### src/rtl/tsmac_rxckli_fifo.sv
// tsmac_rxckli_fifo
// Single-clock receive-side FIFO between the TSMAC receive logic and its
// downstream consumer. Registered full/empty and almost-full/almost-empty
// flags, one-cycle read latency by default.
// Optional feature macro: TSMAC_FIFO_OUTPUT_REG_EN adds a second output
// register stage after the read port (read latency becomes two cycles).
module tsmac_rxckli_fifo #(
  parameter int DATA_WIDTH       = 10,
  parameter int DEPTH_WIDTH      = 5,
  parameter int ALMOST_FULL_NUM  = 28,
  parameter int ALMOST_EMPTY_NUM = 4
) (
  input  logic                  clk,
  input  logic                  rst_n,
  input  logic [DATA_WIDTH-1:0] wr_data,
  input  logic                  wr_en,
  output logic                  wr_full,
  output logic                  almost_full,
  input  logic                  rd_en,
  output logic [DATA_WIDTH-1:0] rd_data,
  output logic                  rd_empty,
  output logic                  almost_empty
);

  localparam int                   DEPTH    = 1 << DEPTH_WIDTH;
  localparam logic [DEPTH_WIDTH:0] DEPTH_C  = {1'b1, {DEPTH_WIDTH{1'b0}}};
  localparam logic [DEPTH_WIDTH:0] ONE_C    = {{DEPTH_WIDTH{1'b0}}, 1'b1};
  localparam logic [DEPTH_WIDTH:0] ZERO_C   = {(DEPTH_WIDTH+1){1'b0}};
  localparam logic [DEPTH_WIDTH:0] AF_C     = (DEPTH_WIDTH+1)'(ALMOST_FULL_NUM);
  localparam logic [DEPTH_WIDTH:0] AE_C     = (DEPTH_WIDTH+1)'(ALMOST_EMPTY_NUM);

  // Storage array; deliberately not reset.
  logic [DATA_WIDTH-1:0] mem_q [DEPTH];

  logic [DEPTH_WIDTH:0]  wr_ptr_q, wr_ptr_d;
  logic [DEPTH_WIDTH:0]  rd_ptr_q, rd_ptr_d;
  logic [DEPTH_WIDTH:0]  count_q, count_d;
  logic [DATA_WIDTH-1:0] rd_data_q, rd_data_d;
  logic                  wr_full_q, wr_full_d;
  logic                  rd_empty_q, rd_empty_d;
  logic                  almost_full_q, almost_full_d;
  logic                  almost_empty_q, almost_empty_d;

  logic                  wr_accept_s;
  logic                  rd_accept_s;

  // Gate requests with the current registered flags only.
  assign wr_accept_s = wr_en & ~wr_full_q;
  assign rd_accept_s = rd_en & ~rd_empty_q;

  // Next-state for pointers, occupancy, read data and flags.
  always_comb begin
    wr_ptr_d       = wr_ptr_q;
    rd_ptr_d       = rd_ptr_q;
    count_d        = count_q;
    rd_data_d      = rd_data_q;

    if (wr_accept_s) begin
      wr_ptr_d = wr_ptr_q + ONE_C;
    end else begin
      wr_ptr_d = wr_ptr_q;
    end

    if (rd_accept_s) begin
      rd_ptr_d  = rd_ptr_q + ONE_C;
      rd_data_d = mem_q[rd_ptr_q[DEPTH_WIDTH-1:0]];
    end else begin
      rd_ptr_d  = rd_ptr_q;
      rd_data_d = rd_data_q;
    end

    case ({wr_accept_s, rd_accept_s})
      2'b10:   count_d = count_q + ONE_C;
      2'b01:   count_d = count_q - ONE_C;
      default: count_d = count_q;
    endcase

    // Flags describe occupancy after this edge.
    wr_full_d      = (count_d == DEPTH_C);
    rd_empty_d     = (count_d == ZERO_C);
    almost_full_d  = (count_d >= AF_C);
    almost_empty_d = (count_d <= AE_C);
  end

  // State, read-data and flag registers with synchronous active-low reset.
  always_ff @(posedge clk) begin
    if (!rst_n) begin
      wr_ptr_q       <= ZERO_C;
      rd_ptr_q       <= ZERO_C;
      count_q        <= ZERO_C;
      rd_data_q      <= {DATA_WIDTH{1'b0}};
      wr_full_q      <= 1'b0;
      rd_empty_q     <= 1'b1;
      almost_full_q  <= 1'b0;
      almost_empty_q <= 1'b1;
    end else begin
      wr_ptr_q       <= wr_ptr_d;
      rd_ptr_q       <= rd_ptr_d;
      count_q        <= count_d;
      rd_data_q      <= rd_data_d;
      wr_full_q      <= wr_full_d;
      rd_empty_q     <= rd_empty_d;
      almost_full_q  <= almost_full_d;
      almost_empty_q <= almost_empty_d;
    end
  end

  // Array write port; a reset cycle blocks any simultaneous write.
  always_ff @(posedge clk) begin
    if (rst_n && wr_accept_s) begin
      mem_q[wr_ptr_q[DEPTH_WIDTH-1:0]] <= wr_data;
    end
  end

`ifdef TSMAC_FIFO_OUTPUT_REG_EN
  logic [DATA_WIDTH-1:0] out_q;

  // Extra output stage: follows the read register every cycle.
  always_ff @(posedge clk) begin
    if (!rst_n) begin
      out_q <= {DATA_WIDTH{1'b0}};
    end else begin
      out_q <= rd_data_q;
    end
  end

  assign rd_data = out_q;
`else
  assign rd_data = rd_data_q;
`endif

  assign wr_full      = wr_full_q;
  assign rd_empty     = rd_empty_q;
  assign almost_full  = almost_full_q;
  assign almost_empty = almost_empty_q;

endmodule

### config.mk
export PLATFORM = ihp-sg13g2
export DESIGN_NAME = tsmac_rxckli_fifo
export DESIGN_NICKNAME = d
export VERILOG_FILES = /design/src/rtl/tsmac_rxckli_fifo.sv
export SDC_FILE = /design/constraint.sdc
export NUM_CORES = 1
export LEC_CHECK = 0
export ABC_CLOCK_PERIOD_IN_PS = 1300
export BUFFER_PORTS_ARGS = -buffer_cell sg13g2_buf_2
export CORE_AREA = 18 18 252 255
export CTS_CLUSTER_DIAMETER = 200
export DETAILED_ROUTE_END_ITERATION = 16
export DIE_AREA = 0 0 270 273
export GPL_TIMING_DRIVEN = 1
export PLACE_DENSITY = 0.89
export SYNTH_ARGS = -nofsm -noshare
export SYNTH_HDL_FRONTEND = slang
export SYNTH_SLANG_ARGS = --single-unit
### constraint.sdc
create_clock -name clk -period 1.3 [get_ports clk]
set_clock_uncertainty 0.2 [all_clocks]
set_input_delay 0.13 -clock clk [delete_from_list [all_inputs] [get_ports clk]]
set_output_delay 0.13 -clock clk [all_outputs]
set_load 0.03 [all_outputs]
### ihp-sg13g2_excerpts/config.mk
# Excerpt of ihp-sg13g2/config.mk
# The design's config.mk overrides what is set with ?=.
export DONT_USE_CELLS += \
sg13g2_lgcp_1 \
sg13g2_sighold \
sg13g2_slgcp_1 \
sg13g2_dfrbp_2
export MIN_ROUTING_LAYER    ?= Metal2
export MAX_ROUTING_LAYER    ?= Metal5
### ihp-sg13g2_excerpts/tech.lef
# Excerpt of ihp-sg13g2/lef/sg13g2_tech.lef
LAYER Metal1
  TYPE ROUTING ;
  DIRECTION HORIZONTAL ;
  PITCH 0.42 ;
  WIDTH 0.16 ;
END Metal1
LAYER Metal2
  TYPE ROUTING ;
  DIRECTION VERTICAL ;
  PITCH 0.48 ;
  WIDTH 0.20 ;
END Metal2
LAYER Metal3
  TYPE ROUTING ;
  DIRECTION HORIZONTAL ;
  PITCH 0.42 ;
  WIDTH 0.20 ;
END Metal3
LAYER Metal4
  TYPE ROUTING ;
  DIRECTION VERTICAL ;
  PITCH 0.48 ;
  WIDTH 0.20 ;
END Metal4
LAYER Metal5
  TYPE ROUTING ;
  DIRECTION HORIZONTAL ;
  PITCH 0.42 ;
  WIDTH 0.20 ;
END Metal5
# Excerpt of ihp-sg13g2/lef/sg13g2_stdcell.lef
SITE CoreSite
  CLASS CORE ;
  SIZE 0.48 BY 3.78 ;
END CoreSite
### ihp-sg13g2_excerpts/setRC.tcl
# Excerpt of ihp-sg13g2/setRC.tcl
# kohm/um and pF/um, for estimates until the routed wires are extracted.
set_layer_rc -layer Metal2 -resistance 2.53519E-03 -capacitance 1.69121E-04
set_layer_rc -layer Metal3 -resistance 1.54329E-03 -capacitance 1.82832E-04
set_layer_rc -layer Metal4 -resistance 6.31424E-04 -capacitance 1.66454E-04
set_layer_rc -layer Metal5 -resistance 6.84051E-04 -capacitance 8.57431E-05
set_wire_rc -signal -resistance 2.07259E-03 -capacitance 1.73072E-04
set_wire_rc -clock -resistance 2.48603E-03 -capacitance 1.44812E-04
### ihp-sg13g2_excerpts/cells.lib
/* An excerpt, not the whole library; the values are those that the flow read. Cells: for some kinds
   of gate, the type with the most total area after synthesis of the first run. It also covers part
   of the worst setup path after synthesis of the first run. Some of that path's arcs have their
   delay table, in full. Where several tables fit an arc's edges, the slowest sets its delay; tables
   that set no delay on this path are left out. Further tables are examples, with their first few
   index points only. Everything else is left out. */
/* ihp-sg13g2/lib/sg13g2_stdcell_typ_1p20V_25C.lib */
library (sg13g2_stdcell_typ_1p20V_25C) {
  delay_model : table_lookup;
  capacitive_load_unit (1,pf);
  leakage_power_unit : "1pW";
  time_unit : "1ns";
  voltage_unit : "1V";
  input_threshold_pct_fall : 50;
  input_threshold_pct_rise : 50;
  nom_temperature : 25;
  nom_voltage : 1.2;
  output_threshold_pct_fall : 50;
  output_threshold_pct_rise : 50;
  slew_lower_threshold_pct_fall : 20;
  slew_lower_threshold_pct_rise : 20;
  slew_upper_threshold_pct_fall : 80;
  slew_upper_threshold_pct_rise : 80;
  operating_conditions (sg13g2_stdcell_typ_1p20V_25C) {
    process : 1;
    temperature : 25;
    voltage : 1.2;
  }
  lu_table_template (TIMING_DELAY_7x7ds1) {
    variable_1 : input_net_transition;
    variable_2 : total_output_net_capacitance;
  }
  power_lut_template (passive_POWER_7x1ds1) {
    variable_1 : input_transition_time;
  }
  cell (sg13g2_buf_4) {
    area : 14.5152;
    pin (X) {
      direction : "output";
      function : "A";
      max_capacitance : 1.2;
      timing () {
        related_pin : "A";
        timing_sense : positive_unate;
        timing_type : combinational;
        cell_rise (TIMING_DELAY_7x7ds1) {
          index_1 ("0.0186, 0.0966, 0.174, 0.3294, 0.6408, 1.263, 2.5074");
          index_2 ("0.001, 0.0936, 0.156, 0.2592, 0.432, 0.72, 1.2");
          values ( \
            "0.0708627, 0.146472, 0.190494, 0.262318, 0.382614, 0.582578, 0.915767", \
            "0.112562, 0.189354, 0.233147, 0.305124, 0.425221, 0.625319, 0.958699", \
            "0.142069, 0.221334, 0.264958, 0.336668, 0.456993, 0.657009, 0.989728", \
            "0.186016, 0.270647, 0.313167, 0.384914, 0.504516, 0.704125, 1.03711", \
            "0.250398, 0.343617, 0.387176, 0.458528, 0.576566, 0.774763, 1.10751", \
            "0.343592, 0.452729, 0.497676, 0.567669, 0.685707, 0.882699, 1.21466", \
            "0.476174, 0.609273, 0.659483, 0.731131, 0.84833, 1.04444, 1.3752" \
          );
        }
      }
    }
    pin (A) {
      direction : "input";
      capacitance : 0.00370215;
    }
  }
  cell (sg13g2_buf_8) {
    area : 23.5872;
    cell_leakage_power : 692.69;
    pin (X) {
      direction : "output";
      function : "A";
      max_capacitance : 2.4;
    }
    pin (A) {
      direction : "input";
      capacitance : 0.00856578;
    }
  }
  cell (sg13g2_dfrbpq_1) {
    area : 48.9888;
    cell_leakage_power : 510.516;
    pin (Q) {
      direction : "output";
      function : "IQ";
      max_capacitance : 0.3;
      timing () {
        related_pin : "CLK";
        timing_sense : non_unate;
        timing_type : rising_edge;
        cell_rise (TIMING_DELAY_7x7ds1) {
          index_1 ("0.0186, 0.0966, 0.174, 0.3294, 0.6408, 1.263, 2.5074");
          index_2 ("0.001, 0.0234, 0.039, 0.0648, 0.108, 0.18, 0.3");
          values ( \
            "0.156312, 0.221556, 0.264872, 0.336742, 0.456284, 0.655461, 0.98727", \
            "0.193883, 0.259702, 0.303134, 0.374646, 0.494267, 0.693571, 1.02603", \
            "0.219552, 0.28525, 0.328671, 0.400172, 0.519756, 0.718981, 1.05283", \
            "0.258003, 0.323679, 0.367198, 0.438686, 0.558207, 0.75734, 1.0894", \
            "0.313349, 0.378983, 0.422406, 0.494019, 0.613563, 0.812697, 1.14462", \
            "0.389671, 0.455303, 0.498808, 0.570266, 0.689911, 0.889149, 1.22102", \
            "0.492522, 0.55849, 0.601935, 0.673454, 0.793027, 0.992345, 1.32417" \
          );
        }
      }
    }
    pin (CLK) {
      direction : "input";
      capacitance : 0.00276968;
      internal_power () {
        rise_power (passive_POWER_7x1ds1) {
          index_1 ("0.0186, 0.0966");
          values ( \
            "0.0110468, 0.0106605" \
          );
        }
      }
    }
    pin (D) {
      direction : "input";
      capacitance : 0.00141962;
    }
    pin (RESET_B) {
      direction : "input";
      capacitance : 0.00508666;
    }
    ff (IQ,IQN) {
      clear : "RESET_B'";
      clocked_on : "CLK";
      next_state : "D";
    }
  }
  cell (sg13g2_mux2_1) {
    area : 18.144;
    cell_leakage_power : 246.339;
    pin (X) {
      direction : "output";
      function : "(!S*A0)+(S*A1)";
      max_capacitance : 0.3;
    }
    pin (A0) {
      direction : "input";
      capacitance : 0.00278055;
    }
    pin (A1) {
      direction : "input";
      capacitance : 0.00288461;
    }
    pin (S) {
      direction : "input";
      capacitance : 0.00505031;
    }
  }
  cell (sg13g2_mux4_1) {
    area : 38.1024;
    pin (X) {
      direction : "output";
      function : "(A0*(!S0*!S1))+(A1*(S0*!S1))+(A2*(!S0*S1))+(A3*(S0*S1))";
      max_capacitance : 0.3;
      timing () {
        related_pin : "S0";
        timing_sense : negative_unate;
        timing_type : combinational;
        when : "(A2 * !A3 * S1)";
        cell_fall (TIMING_DELAY_7x7ds1) {
          index_1 ("0.0186, 0.0966, 0.174, 0.3294, 0.6408, 1.263, 2.5074");
          index_2 ("0.001, 0.0234, 0.039, 0.0648, 0.108, 0.18, 0.3");
          values ( \
            "0.194835, 0.275779, 0.316005, 0.376246, 0.473544, 0.633285, 0.898353", \
            "0.234428, 0.315231, 0.355565, 0.416041, 0.513167, 0.672991, 0.938279", \
            "0.259685, 0.3404, 0.380296, 0.440952, 0.538142, 0.697789, 0.963171", \
            "0.296848, 0.377372, 0.417106, 0.477745, 0.574825, 0.734406, 0.999884", \
            "0.352369, 0.433161, 0.472763, 0.533236, 0.630368, 0.789764, 1.05485", \
            "0.432988, 0.514317, 0.554269, 0.61458, 0.711835, 0.871289, 1.13639", \
            "0.545097, 0.628162, 0.66899, 0.729649, 0.827378, 0.987331, 1.25271" \
          );
        }
      }
    }
    pin (A0) {
      direction : "input";
      capacitance : 0.0027824;
    }
    pin (A1) {
      direction : "input";
      capacitance : 0.00275974;
    }
    pin (A2) {
      direction : "input";
      capacitance : 0.00278105;
    }
    pin (A3) {
      direction : "input";
      capacitance : 0.00284281;
    }
    pin (S0) {
      direction : "input";
      capacitance : 0.00824878;
    }
    pin (S1) {
      direction : "input";
      capacitance : 0.00501805;
    }
  }
  cell (sg13g2_nor2_1) {
    area : 7.2576;
    cell_leakage_power : 82.9235;
    pin (Y) {
      direction : "output";
      function : "!(A+B)";
      max_capacitance : 0.3;
    }
    pin (A) {
      direction : "input";
      capacitance : 0.00304068;
    }
    pin (B) {
      direction : "input";
      capacitance : 0.00291906;
    }
  }
}
# Use of the excerpt's cells after synthesis of the first run
# lib_cell n area_um2
set synth_cell_usage {}
lappend synth_cell_usage {dfrbpq_1 350 17146.1}
lappend synth_cell_usage {mux2_1 344 6241.5}
lappend synth_cell_usage {mux4_1 78 2972.0}
lappend synth_cell_usage {buf_8 19 448.2}
lappend synth_cell_usage {nor2_1 61 442.7}
lappend synth_cell_usage {buf_4 16 232.2}
lappend synth_cell_usage {{types not in the excerpt (30)} 296 2764.8}
lappend synth_cell_usage {{all cells} 1164 30247.5}

# Cell delays on the worst setup path before layout of the first run
# OpenSTA, ideal clock, no wires.
dict set report synth_launch {
  path_type {register to register}
  launch_clk_at_ns 0.0000
}
# lib_cell pins edges in_slew_ns load_cap_pF arc_delay_ns
set synth_arcs {}
lappend synth_arcs {dfrbpq_1 CLK->Q rise->rise 0.0000 0.0087 0.1698}
lappend synth_arcs {buf_8 A->X rise->rise 0.0467 0.0619 0.0935}
lappend synth_arcs {buf_4 A->X rise->rise 0.0448 0.0924 0.1599}
lappend synth_arcs {buf_8 A->X rise->rise 0.1060 0.0844 0.1300}
lappend synth_arcs {mux4_1 S0->X rise->fall 0.0575 0.0032 0.2224}
lappend synth_arcs {o21ai_1 A2->Y fall->rise 0.0390 0.0032 0.0815}
lappend synth_arcs {a22oi_1 A2->Y rise->fall 0.0762 0.0028 0.0786}
lappend synth_arcs {a21o_1 A2->X fall->fall 0.0675 0.0014 0.1214}
dict set report synth_capture {
  arrival_time_ns 1.0569
  t_required_ns 0.9810
  setup_slack_ns -0.0759
}

==> impl_results.md, run 1 <==
- Status: complete, but fails checks
- Failing checks: setup timing
- Setup_tns: -56,760 ps
- Die Wd: 270 um
- First-pass GRT wire length: 96.9 mm
- Internal reg-to-reg setup slack: -270 ps
- Flop and latch count out of synthesis: 350
- Synthesized cell area: 30,200 um^2
- Netlist cell types: 36
- Longest Clk Path Bufs: 3
- Aggregate global routing overflow: 0
- Final non-filler cell total: 1,765
- CTS Root Cell: buf_8
- Total track usage: 0.116
- # placed instances: 1,657
- GR Layer Usage Metal4: 0.0146
- IO buf count: 27
- Synth Flop Type: dfrbpq_1
- CP arrival: 1580 ps
- GP Congestion: 0.504
- Period utilization: 1.21
- CTS tree: done
- # diodes: 0
- Pleak: 1380 nW
- Most used routing layer: Metal2
- Synth Area per Inst: 26.0 um^2
- Post-route cell area: 38,900 um^2
- Iter 0 DRT Violations: 929
- Unrepaired setup endpoints after global routing: yes
- Relative slew slack: 0.890
- Req. time, crit path: 1310 ps
- Largest net degree at the start of global routing: 9
- Die Y: 273 um
- Hpwl dp: 42.6 mm
- Worst vdd ir: 27.3 mV
- Nets: 1,776
- Type of origin of the critical path: flop
- GR Util Metal3: 0.168
- # setup viols final: 343
- Tapcells: 0
- Seq/Total Area, Yosys: 0.567
- Pwr dens: 710 nW/um^2
- Die area: 73,700 um^2
- CP Class: reg -> reg
- Htree depth: 3
- Vias per std cell: 6.78
- Total iterations of the first detailed-routing run: 5
- Slew @ Worst Pin: 275 ps
- Initial Util: 0.552
- Post-route DRC: 0
- Synth Warn #: 1
- Total wire length: 70.9 mm
- Layout area overhead: 28.6%
- Worst hold margin: 115 ps
- Clk sinks: 350
- Grt Metal2 use: 0.296
- Vias in the first global route: 12.0k
- Max Cap Violations: 0
- Worst Setup End Kind: flop
- Layout cell share with drive strength beyond 1: 0.194
- Placed Area: 34,200 um^2
- Worst Hold Class: reg -> reg
- IO Count: 28
- Initial antenna violation count: 0
- Core ar.: 54,800 um^2
- Slew Limit Fails: 0
- Vias: 12.0k
- Max-fanout violation count: 0
- Worst-path maximum fanout: 7
- Worst-Skew Late Latency: 330 ps
- Min setup slack post-route: -274 ps
- Fillers: 1,909
- Row Count: 62
- Max Freq: 635 MHz
- Final Power: 27.6 mW
- Post-DR wirelength/cell: 40.2 um
- Mapped Cells: 1,164
- Hold Vio Cnt, Final: 0
- ANT nets after route: 0
- Clock-pin slew on the worst setup and hold paths: 30 ps
- Clock buffer count from CTS: 53
- Tmin final: 1570 ps
-- critical path: stages, from the launching register on --
cell      delay (ps)
dfrbpq_1         210
buf_8            120
buf_1            220
nand3_1          180
buf_1            140
o21ai_1          190
nor4_2            90
a21o_1           120
-- layout by cell type (no fill, tap or decap), types with 2 or more instances in the layout --
master / instances
tiehi: 350
dfrbpq_1: 344
mux2_1: 343
buf_8: 113
buf_1: 111
mux4_1: 78
buf_2: 68
buf_16: 60
nor2_2: 40
o21ai_1: 28
nor2_1: 22
nand2_1: 16
and2_1: 16
nand2b_1: 16
xnor2_1: 14
buf_4: 13
dlygate4sd3_1: 11
nand2_2: 9
a22oi_1: 9
nor4_2: 8
or2_1: 7
nor2b_1: 7
nand3_1: 7
nor3_2: 7
a21oi_2: 7
a21oi_1: 7
inv_1: 6
nand4_1: 6
dfrbpq_2: 6
nor2b_2: 5
nor3_1: 5
xor2_1: 4
or3_1: 4
nand3b_1: 3
inv_2: 3
a21o_1: 3
a221oi_1: 2
or2_2: 2
-- area by class of cell --
class / instances / area (um^2) / share of cell area
flip-flops and latches: 350 / 17200 / 0.441
multi-input cells: 680 / 12000 / 0.308
repair buffers: 319 / 4790 / 0.123
tie cells: 350 / 2540 / 0.0653
clock buffers: 57 / 2390 / 0.0614
inverters: 8 / 47.2 / 0.00121
clock inverters: 1 / 7.26 / 0.000187
-- flip-flops by register name (all words and copies together), names as in the netlist --
| signal | count |
|---|---|
| almost_empty | 1 |
| rd_ptr_q | 5 |
| almost_full | 1 |
| mem_q | 320 |
| rd_data | 10 |
| count_q | 6 |
| rd_empty | 1 |
| wr_full | 1 |
| wr_ptr_q | 5 |
-- through the flow --
| step | utilization | worst slack, ps |
|---|---|---|
| final | 0.710 | -274 |
| after global routing | 0.710 | -372 |
| after CTS | 0.697 | -190 |
| after detailed placement | 0.625 | -363 |
| after global placement | 0.625 | -297 |
| after floorplan | - | -13.4 |
-- final timing paths --
check / from / depth (start not counted) / endpoint
setup / recovery: rd_ptr_q[2] / 7 / rd_data[5]
hold reg to reg: mem_q[8][6] / 1 / mem_q[8][6]
hold / removal: mem_q[8][6] / 1 / mem_q[8][6]
setup reg to reg: rd_ptr_q[2] / 7 / rd_data[5]
-- synthesized netlist by cell type (2+ instances only) --
cell type | instances | area, um^2
a21o_1 | 3 | 38.1
a21oi_1 | 14 | 127
a221oi_1 | 2 | 29.0
a22oi_1 | 9 | 97.6
and2_1 | 16 | 145
buf_1 | 54 | 392
buf_2 | 36 | 327
buf_4 | 16 | 232
buf_8 | 19 | 448
dfrbpq_1 | 350 | 17100
inv_1 | 7 | 38.1
mux2_1 | 344 | 6240
mux4_1 | 78 | 2970
nand2_1 | 21 | 152
nand2_2 | 4 | 43.5
nand2b_1 | 17 | 154
nand3_1 | 7 | 63.5
nand3b_1 | 3 | 38.1
nand4_1 | 6 | 65.3
nor2_1 | 61 | 443
nor2b_1 | 10 | 90.7
nor2b_2 | 2 | 25.4
nor3_1 | 11 | 99.8
nor4_1 | 7 | 76.2
nor4_2 | 2 | 43.5
o21ai_1 | 28 | 254
or2_1 | 9 | 81.6
or3_1 | 4 | 50.8
xnor2_1 | 14 | 203
xor2_1 | 4 | 58.1
-- report_power, final --
part           switching, mW  total, mW  internal (mW)
Sequential             0.283       15.6           15.4
Clock                   3.23       9.08           5.85
Combinational           1.28       2.90           1.63
Total                   4.79       27.6           22.8
-- cell families (layout without fill, tap and decap cells) --
kind of cell           after synthesis  after routing  share of synthesized area
buffers and inverters              133            385                     0.0477
XOR/XNOR                            18             18                    0.00864
other                                1            350                   0.000240
multiplexers                       422            422                      0.305
AO/OA/AOI/OAI                       56             56                     0.0180
flip-flops                         350            350                      0.567
AND/OR/NAND/NOR                    184            184                     0.0539
-- layer usage --
metal | up-vias | routed length, um | share of wire
Metal3 | 775 | 27600 | 0.39
Metal4 | 2 | 7120 | 0.10
Metal1 | 5412 | - | -
Metal5 | - | 1 | 0.000014
Metal2 | 5774 | 36300 | 0.51
-- timing repair --
item / CTS / global route
endpoints found under the setup margin: 341 / 346
gates resized for setup: 161 / 91
hold endpoints to repair: 47 / 0
setup buffers: 24 / 28
pin swaps: 37 / 33
gates cloned: 0 / 0
hold buffers: 11 / 0
(Power assumes the default switching activity.)
==> inputs of run 2 (changes only) <==
--- a/config.mk
+++ b/config.mk
@@ -5,12 +5,13 @@
 export SDC_FILE = /design/constraint.sdc
 export NUM_CORES = 1
 export LEC_CHECK = 0
+export ABC_AREA = 1
 export ABC_CLOCK_PERIOD_IN_PS = 1300
 export BUFFER_PORTS_ARGS = -buffer_cell sg13g2_buf_2
-export CORE_AREA = 18 18 252 255
+export CORE_AREA = 18 18 253 256
 export CTS_CLUSTER_DIAMETER = 200
 export DETAILED_ROUTE_END_ITERATION = 16
-export DIE_AREA = 0 0 270 273
+export DIE_AREA = 0 0 271 274
 export GPL_TIMING_DRIVEN = 1
 export PLACE_DENSITY = 0.89
 export SYNTH_ARGS = -nofsm -noshare
==> run 2 against run 1 <==
The run ends with hold timing, setup timing unresolved. Synthesized cell count rose by 61%. Count of clock-buffer cells in the layout is the same. Clock power grew 2.5%. Routed wire length rose by 38%. Power rose by 0.72%. Cell count increased by 45%. Sequential share of layout area decreased by 2.5 points. First-iteration DRC count increased to 2.8 times the previous value. Non-clock buffer count grew 116. Combinational power increased by 1%. Sequential cell count unchanged. Area after synthesis is 0.97% higher. Critical endpoint unchanged.
==> impl_results.md, run 2 <==
- Worst Hold Class: in -> reg
- Hpwl dp: 51.0 mm
- Seq/Total Area, Yosys: 0.561
- Synthesized cell area: 30,500 um^2
- Hold Vio Cnt, Final: 1
- Period utilization: 1.36
- Nets: 2,563
- Layout area overhead: 35.2%
- IO Count: 28
- CP Class: reg -> reg
- Initial antenna violation count: 0
- Layout cell share with drive strength beyond 1: 0.226
- Vias: 18.5k
- Iter 0 DRT Violations: 2,603
- Worst-path maximum fanout: 8
- Max-fanout violation count: 0
- CP arrival: 1750 ps
- Total wire length: 97.9 mm
- CP dominant cell by count: nand3_1
- # diodes: 0
- Placed Area: 35,500 um^2
- Total track usage: 0.143
- Synth Flop Type: dfrbpq_1
- ANT nets after route: 0
- CTS Root Cell: buf_8
- Slowest CP cell: dfrbpq_2
- IO buf count: 27
- Clock buffer count from CTS: 53
- Max reg flops: 320
- Pleak: 1290 nW
- Aggregate global routing overflow: 0
- Synth Warn #: 1
- Slew Limit Fails: 0
- Synth area leaders: dfrbpq_1 56%, o21ai_1 10%, nand2_1 9.6%
- Most frequent cell after synthesis: nand2_1
- Leading area contributor after synthesis: dfrbpq_1
- Unrepaired setup endpoints after global routing: yes
- Row Count: 62
- Most frequent cells in the layout: 350 x tiehi, 346 x dfrbpq_1, 345 x o21ai_1
- Tmin final: 1760 ps
- Core ar.: 55,000 um^2
- Relative slew slack: 0.867
- Worst Setup End Kind: flop
- Htree depth: 3
- Most instantiated cells after synthesis: 403 x nand2_1, 350 x dfrbpq_1, 345 x o21ai_1
- Total iterations of the first detailed-routing run: 5
- Mapped Cells: 1,873
- Failing checks: hold timing, setup timing
- DP Worst Slack: -448 ps
- Die Wd: 271 um
- Post-DR wirelength/cell: 38.4 um
- Post-route DRC: 0
- Netlist cell types: 29
- Worst-Skew Late Latency: 360 ps
- Longest Clk Path Bufs: 3
- Min setup slack post-route: -463 ps
- Worst vdd ir: 25.0 mV
- Clk sinks: 350
- Post-route cell area: 41,300 um^2
- Max Cap Violations: 0
- Yosys top cell area share: 0.561
- Type of origin of the critical path: flop
- CTS tree: done
- Tapcells: 0
- Critical Path Max Stage Delay: 250 ps
- Vias per std cell: 7.26
- Req. time, crit path: 1280 ps
- # setup viols final: 342
- First-pass GRT wire length: 125 mm
- Worst hold margin: -21.9 ps
- Initial Util: 0.555
- Die area: 74,300 um^2
- CP Cell Sequence: inv_4, buf_16, buf_8, buf_16, buf_8, nand2b_1, nand3_1, nand3_1, nand3_1, nand3_1, nand2_1, a21oi_1
- Synth Area per Inst: 16.3 um^2
- Max Freq: 567 MHz
- Pwr dens: 674 nW/um^2
- Slew @ Worst Pin: 335 ps
- Die Y: 274 um
- Clock-pin slew on the worst setup and hold paths: 30 ps
- GP Congestion: 0.507
- Largest net degree at the start of global routing: 9
- Vias in the first global route: 16.4k
- Setup_tns: -91,000 ps
- Status: complete, but fails checks
- Commonest non-fill, non-tap cell in the layout: tiehi
- Flop and latch count out of synthesis: 350
run 2: cell count changes after synthesis, sizes merged, moves of 21 or more:
cell	previous run	this run
nand2b	17	148
mux4	78	0
nor2	62	37
a21oi	14	94
o21ai	28	345
buf	125	163
nand2	25	439
inv	8	46
nand3	7	167
mux2	344	1
a22oi	9	30
run 2: stage by stage:
step / hold WS (ps) / power (mW) / util / instances
3_5_place_dp: 79.8 / 17.8 / 0.645 / 2417
5_1_grt: -9.77 / 28.2 / 0.750 / 2552
2_1_floorplan: 65.4 / 16.9 / - / 2222
4_1_cts: 2.21 / 27.0 / 0.722 / 2520
3_3_place_gp: 74.3 / 17.7 / 0.645 / 2417
6_report: -21.9 / 27.8 / 0.750 / 2552
run 2: what timing repair did:
item	in CTS	in global routing
endpoints found under the setup margin	338	345
resized for setup	191	195
endpoints found under the hold margin	28	2
setup buffers	38	47
hold buffers	9	1
pin swaps	35	50
run 2: cell families (layout without fill, tap and decap cells):
logic type / after synthesis / in the layout / synth area share
flops: 350 / 350 / 0.561
compound gates: 474 / 474 / 0.144
buf+inv: 209 / 539 / 0.0655
xor+xnor: 6 / 6 / 0.00285
simple gates: 832 / 832 / 0.225
other cells: 1 / 350 / 0.000238
mux: 1 / 1 / 0.000594
run 2: final cells by class:
class | instances | area (um^2)
clock inverter | 1 | 7.26
sequential | 350 | 17200
fill | 1813 | 13700
multi-input combinational | 1313 | 12000
clock buffer | 57 | 2390
inverter | 46 | 307
timing repair buffer | 435 | 6870
tie | 350 | 2540
run 2: final timing paths:
| path | startpoint | end | slack [ps] | depth (start not counted) |
|---|---|---|---|---|
| hold / removal | wr_en | wr_ptr_q[0] | -20 | 5 |
| setup reg to reg | rd_ptr_q[0] | rd_data[5] | -460 | 12 |
| setup / recovery | rd_ptr_q[0] | rd_data[5] | -460 | 12 |
| hold reg to reg | mem_q[21][3] | mem_q[21][3] | 90 | 2 |
run 2: worst max-delay path: cells and delay by family, from the launching register on:
family / cells / cell delay [ps]
AND/OR/NAND/NOR: 6 / 680
flip-flops: 1 / 250
buffers and inverters: 5 / 380
AO/OA/AOI/OAI: 1 / 110
run 2: report_power, final:
group          internal, mW  switching, mW
Clock                  5.85           3.46
Sequential             15.3          0.288
Combinational          1.14           1.80
Total                  22.3           5.55
run 2: metal layers:
metal   wire, um  global-route usage  up-vias
Metal5       841                   0        -
Metal4     19800              0.0302      125
Metal3     35200               0.197     2264
Metal2     42000               0.365     8587
Metal1         -                   -     7553
==> inputs of run 3 (changes only) <==
--- a/config.mk
+++ b/config.mk
@@ -14,6 +14,7 @@
 export DIE_AREA = 0 0 271 274
 export GPL_TIMING_DRIVEN = 1
 export PLACE_DENSITY = 0.89
+export RECOVER_POWER = 25
 export SYNTH_ARGS = -nofsm -noshare
 export SYNTH_HDL_FRONTEND = slang
 export SYNTH_SLANG_ARGS = --single-unit
==> run 3 against run 2 <==
The flow still finishes with violations (hold timing, setup timing). Cell count did not move. Sequential share of layout area barely moved. Sequential power barely moved. Combinational power barely moved. Utilization barely moved. Count of clock-buffer cells in the layout did not move. Sequential cell count did not move.
==> impl_results.md, run 3 (synthesis gave the netlist of run 2 again) <==
- Status: complete, but fails checks
- Failing checks: hold timing, setup timing
- Core ar.: 55,000 um^2
- Hpwl dp: 51.0 mm
- Slew Limit Fails: 0
- Worst vdd ir: 25.0 mV
- IO Count: 28
- Req. time, crit path: 1290 ps
- First-pass GRT wire length: 125 mm
- ANT nets after route: 0
- Type of origin of the critical path: flop
- Min setup slack post-route: -458 ps
- Initial antenna violation count: 0
- Nets: 2,563
- Tmin final: 1760 ps
- Total wire length: 98.1 mm
- Longest Clk Path Bufs: 3
- Layout cell share with drive strength beyond 1: 0.225
- Worst-path maximum fanout: 7
- # diodes: 0
- Layout area overhead: 35.1%
- Seq pwr share: 0.560
- Worst Setup End Kind: flop
- CTS tree: done
- # placed instances: 2,417
- Hold Vio Cnt, Final: 1
- Vias in the first global route: 16.4k
- Post-DR wirelength/cell: 38.4 um
- Fin util: 0.750
- Most frequent cells in the layout: 350 x tiehi, 346 x dfrbpq_1, 345 x o21ai_1
- Clock-pin slew on the worst setup and hold paths: 30 ps
- Die Wd: 271 um
- Clock buffer count from CTS: 53
- Htree depth: 3
- Power Internal: 22.3 mW
- Slew @ Worst Pin: 328 ps
- Max-fanout violation count: 0
- Fillers: 1,817
- CP arrival: 1750 ps
- Worst-Skew Late Latency: 350 ps
- Relative slew slack: 0.869
- # setup viols final: 342
- Initial Util: 0.555
- Unrepaired setup endpoints after global routing: yes
- Max Cap Violations: 0
- IO buf count: 27
- Comb pwr share: 0.106
- Clk sinks: 350
- Tapcells: 0
- Vias per std cell: 7.25
- Clock share of power: 0.334
- Switch Pwr: 5.54 mW
- Iter 0 DRT Violations: 2,452
- Die Y: 274 um
- Total track usage: 0.143
- Row Count: 62
- Die area: 74,300 um^2
- Post-route DRC: 0
- Commonest non-fill, non-tap cell in the layout: tiehi
- Aggregate global routing overflow: 0
- Worst hold margin: -22.2 ps
- Sw frac: 0.199
- Total iterations of the first detailed-routing run: 6
- CP Class: reg -> reg
- Vias: 18.5k
- Worst Hold Class: in -> reg
- Max reg flops: 320
- Final non-filler cell total: 2,552
- CTS Root Cell: buf_8
- Largest net degree at the start of global routing: 9
- Period utilization: 1.35
- Pleak: 1290 nW
- Pwr dens: 674 nW/um^2
- GP Congestion: 0.507
- Max Freq: 569 MHz
run 3: cell count changes in the layout (fill, tap and decap cells not counted):
cell	change
buf_2	-4
buf_1	+4
run 3: layout make-up:
class | instances | area [um^2] | share of cell area
clock buffers | 57 | 2390 | 0.0579
repair buffers | 435 | 6860 | 0.166
flip-flops and latches | 350 | 17200 | 0.416
inverters | 46 | 307 | 0.00743
tie cells | 350 | 2540 | 0.0615
multi-input cells | 1313 | 12000 | 0.291
clock inverters | 1 | 7.26 | 0.000176
run 3: final timing paths:
path,start,to,slack (ps),cells after the start
worst max register to register,rd_ptr_q[0],rd_data[7],-460,9
worst min register to register,mem_q[21][3],mem_q[21][3],90,2
worst max-delay path,rd_ptr_q[0],rd_data[7],-460,9
worst min-delay path,wr_en,wr_ptr_q[0],-20,5
run 3: layer usage:
layer	global-route usage	vias up	routed length, um
Metal5	0	-	873
Metal4	0.0302	141	19700
Metal3	0.197	2270	35300
Metal2	0.365	8523	42200
Metal1	-	7557	-
run 3: worst max-delay path, stage by stage, from the launching register on:
cell      delay, ps
dfrbpq_2        250
nor2_2          110
buf_16          110
buf_16           80
buf_8            80
a22oi_1          80
nand3_1         180
a22oi_1         220
mux2_1          190
a21oi_1         110
run 3: metrics by stage:
stage / total power [mW] / hold slack (ps) / setup TNS (ps) / cell area, um^2 / worst slack [ps]
CTS: 27.0 / 2.21 / -37610 / 39700 / -276
global route: 28.2 / -9.77 / -109490 / 41300 / -475
floorplan: 16.9 / 65.4 / -7050 / 33200 / -107
detailed placement: 17.8 / 79.8 / -26550 / 35500 / -448
global placement: 17.7 / 74.3 / -9690 / 35500 / -428
finish: 27.8 / -22.2 / -90610 / 41300 / -458
run 3: repair_timing:
item                       CTS  global route
setup buffers               38            47
setup endpoints to repair  338           345
pin swaps                   35            50
gates resized for setup    191           195
hold endpoints to repair    28             2
hold buffers                 9             1
run 3: power by group through the flow:
stage	clock network (mW)	registers [mW]	logic (mW)
after global routing	9.55	15.6	3.08
after detailed placement	0	15.6	2.16
final	9.30	15.6	2.94
after CTS	8.99	15.5	2.46
after floorplan	0	15.6	1.36
after global placement	0	15.6	2.08
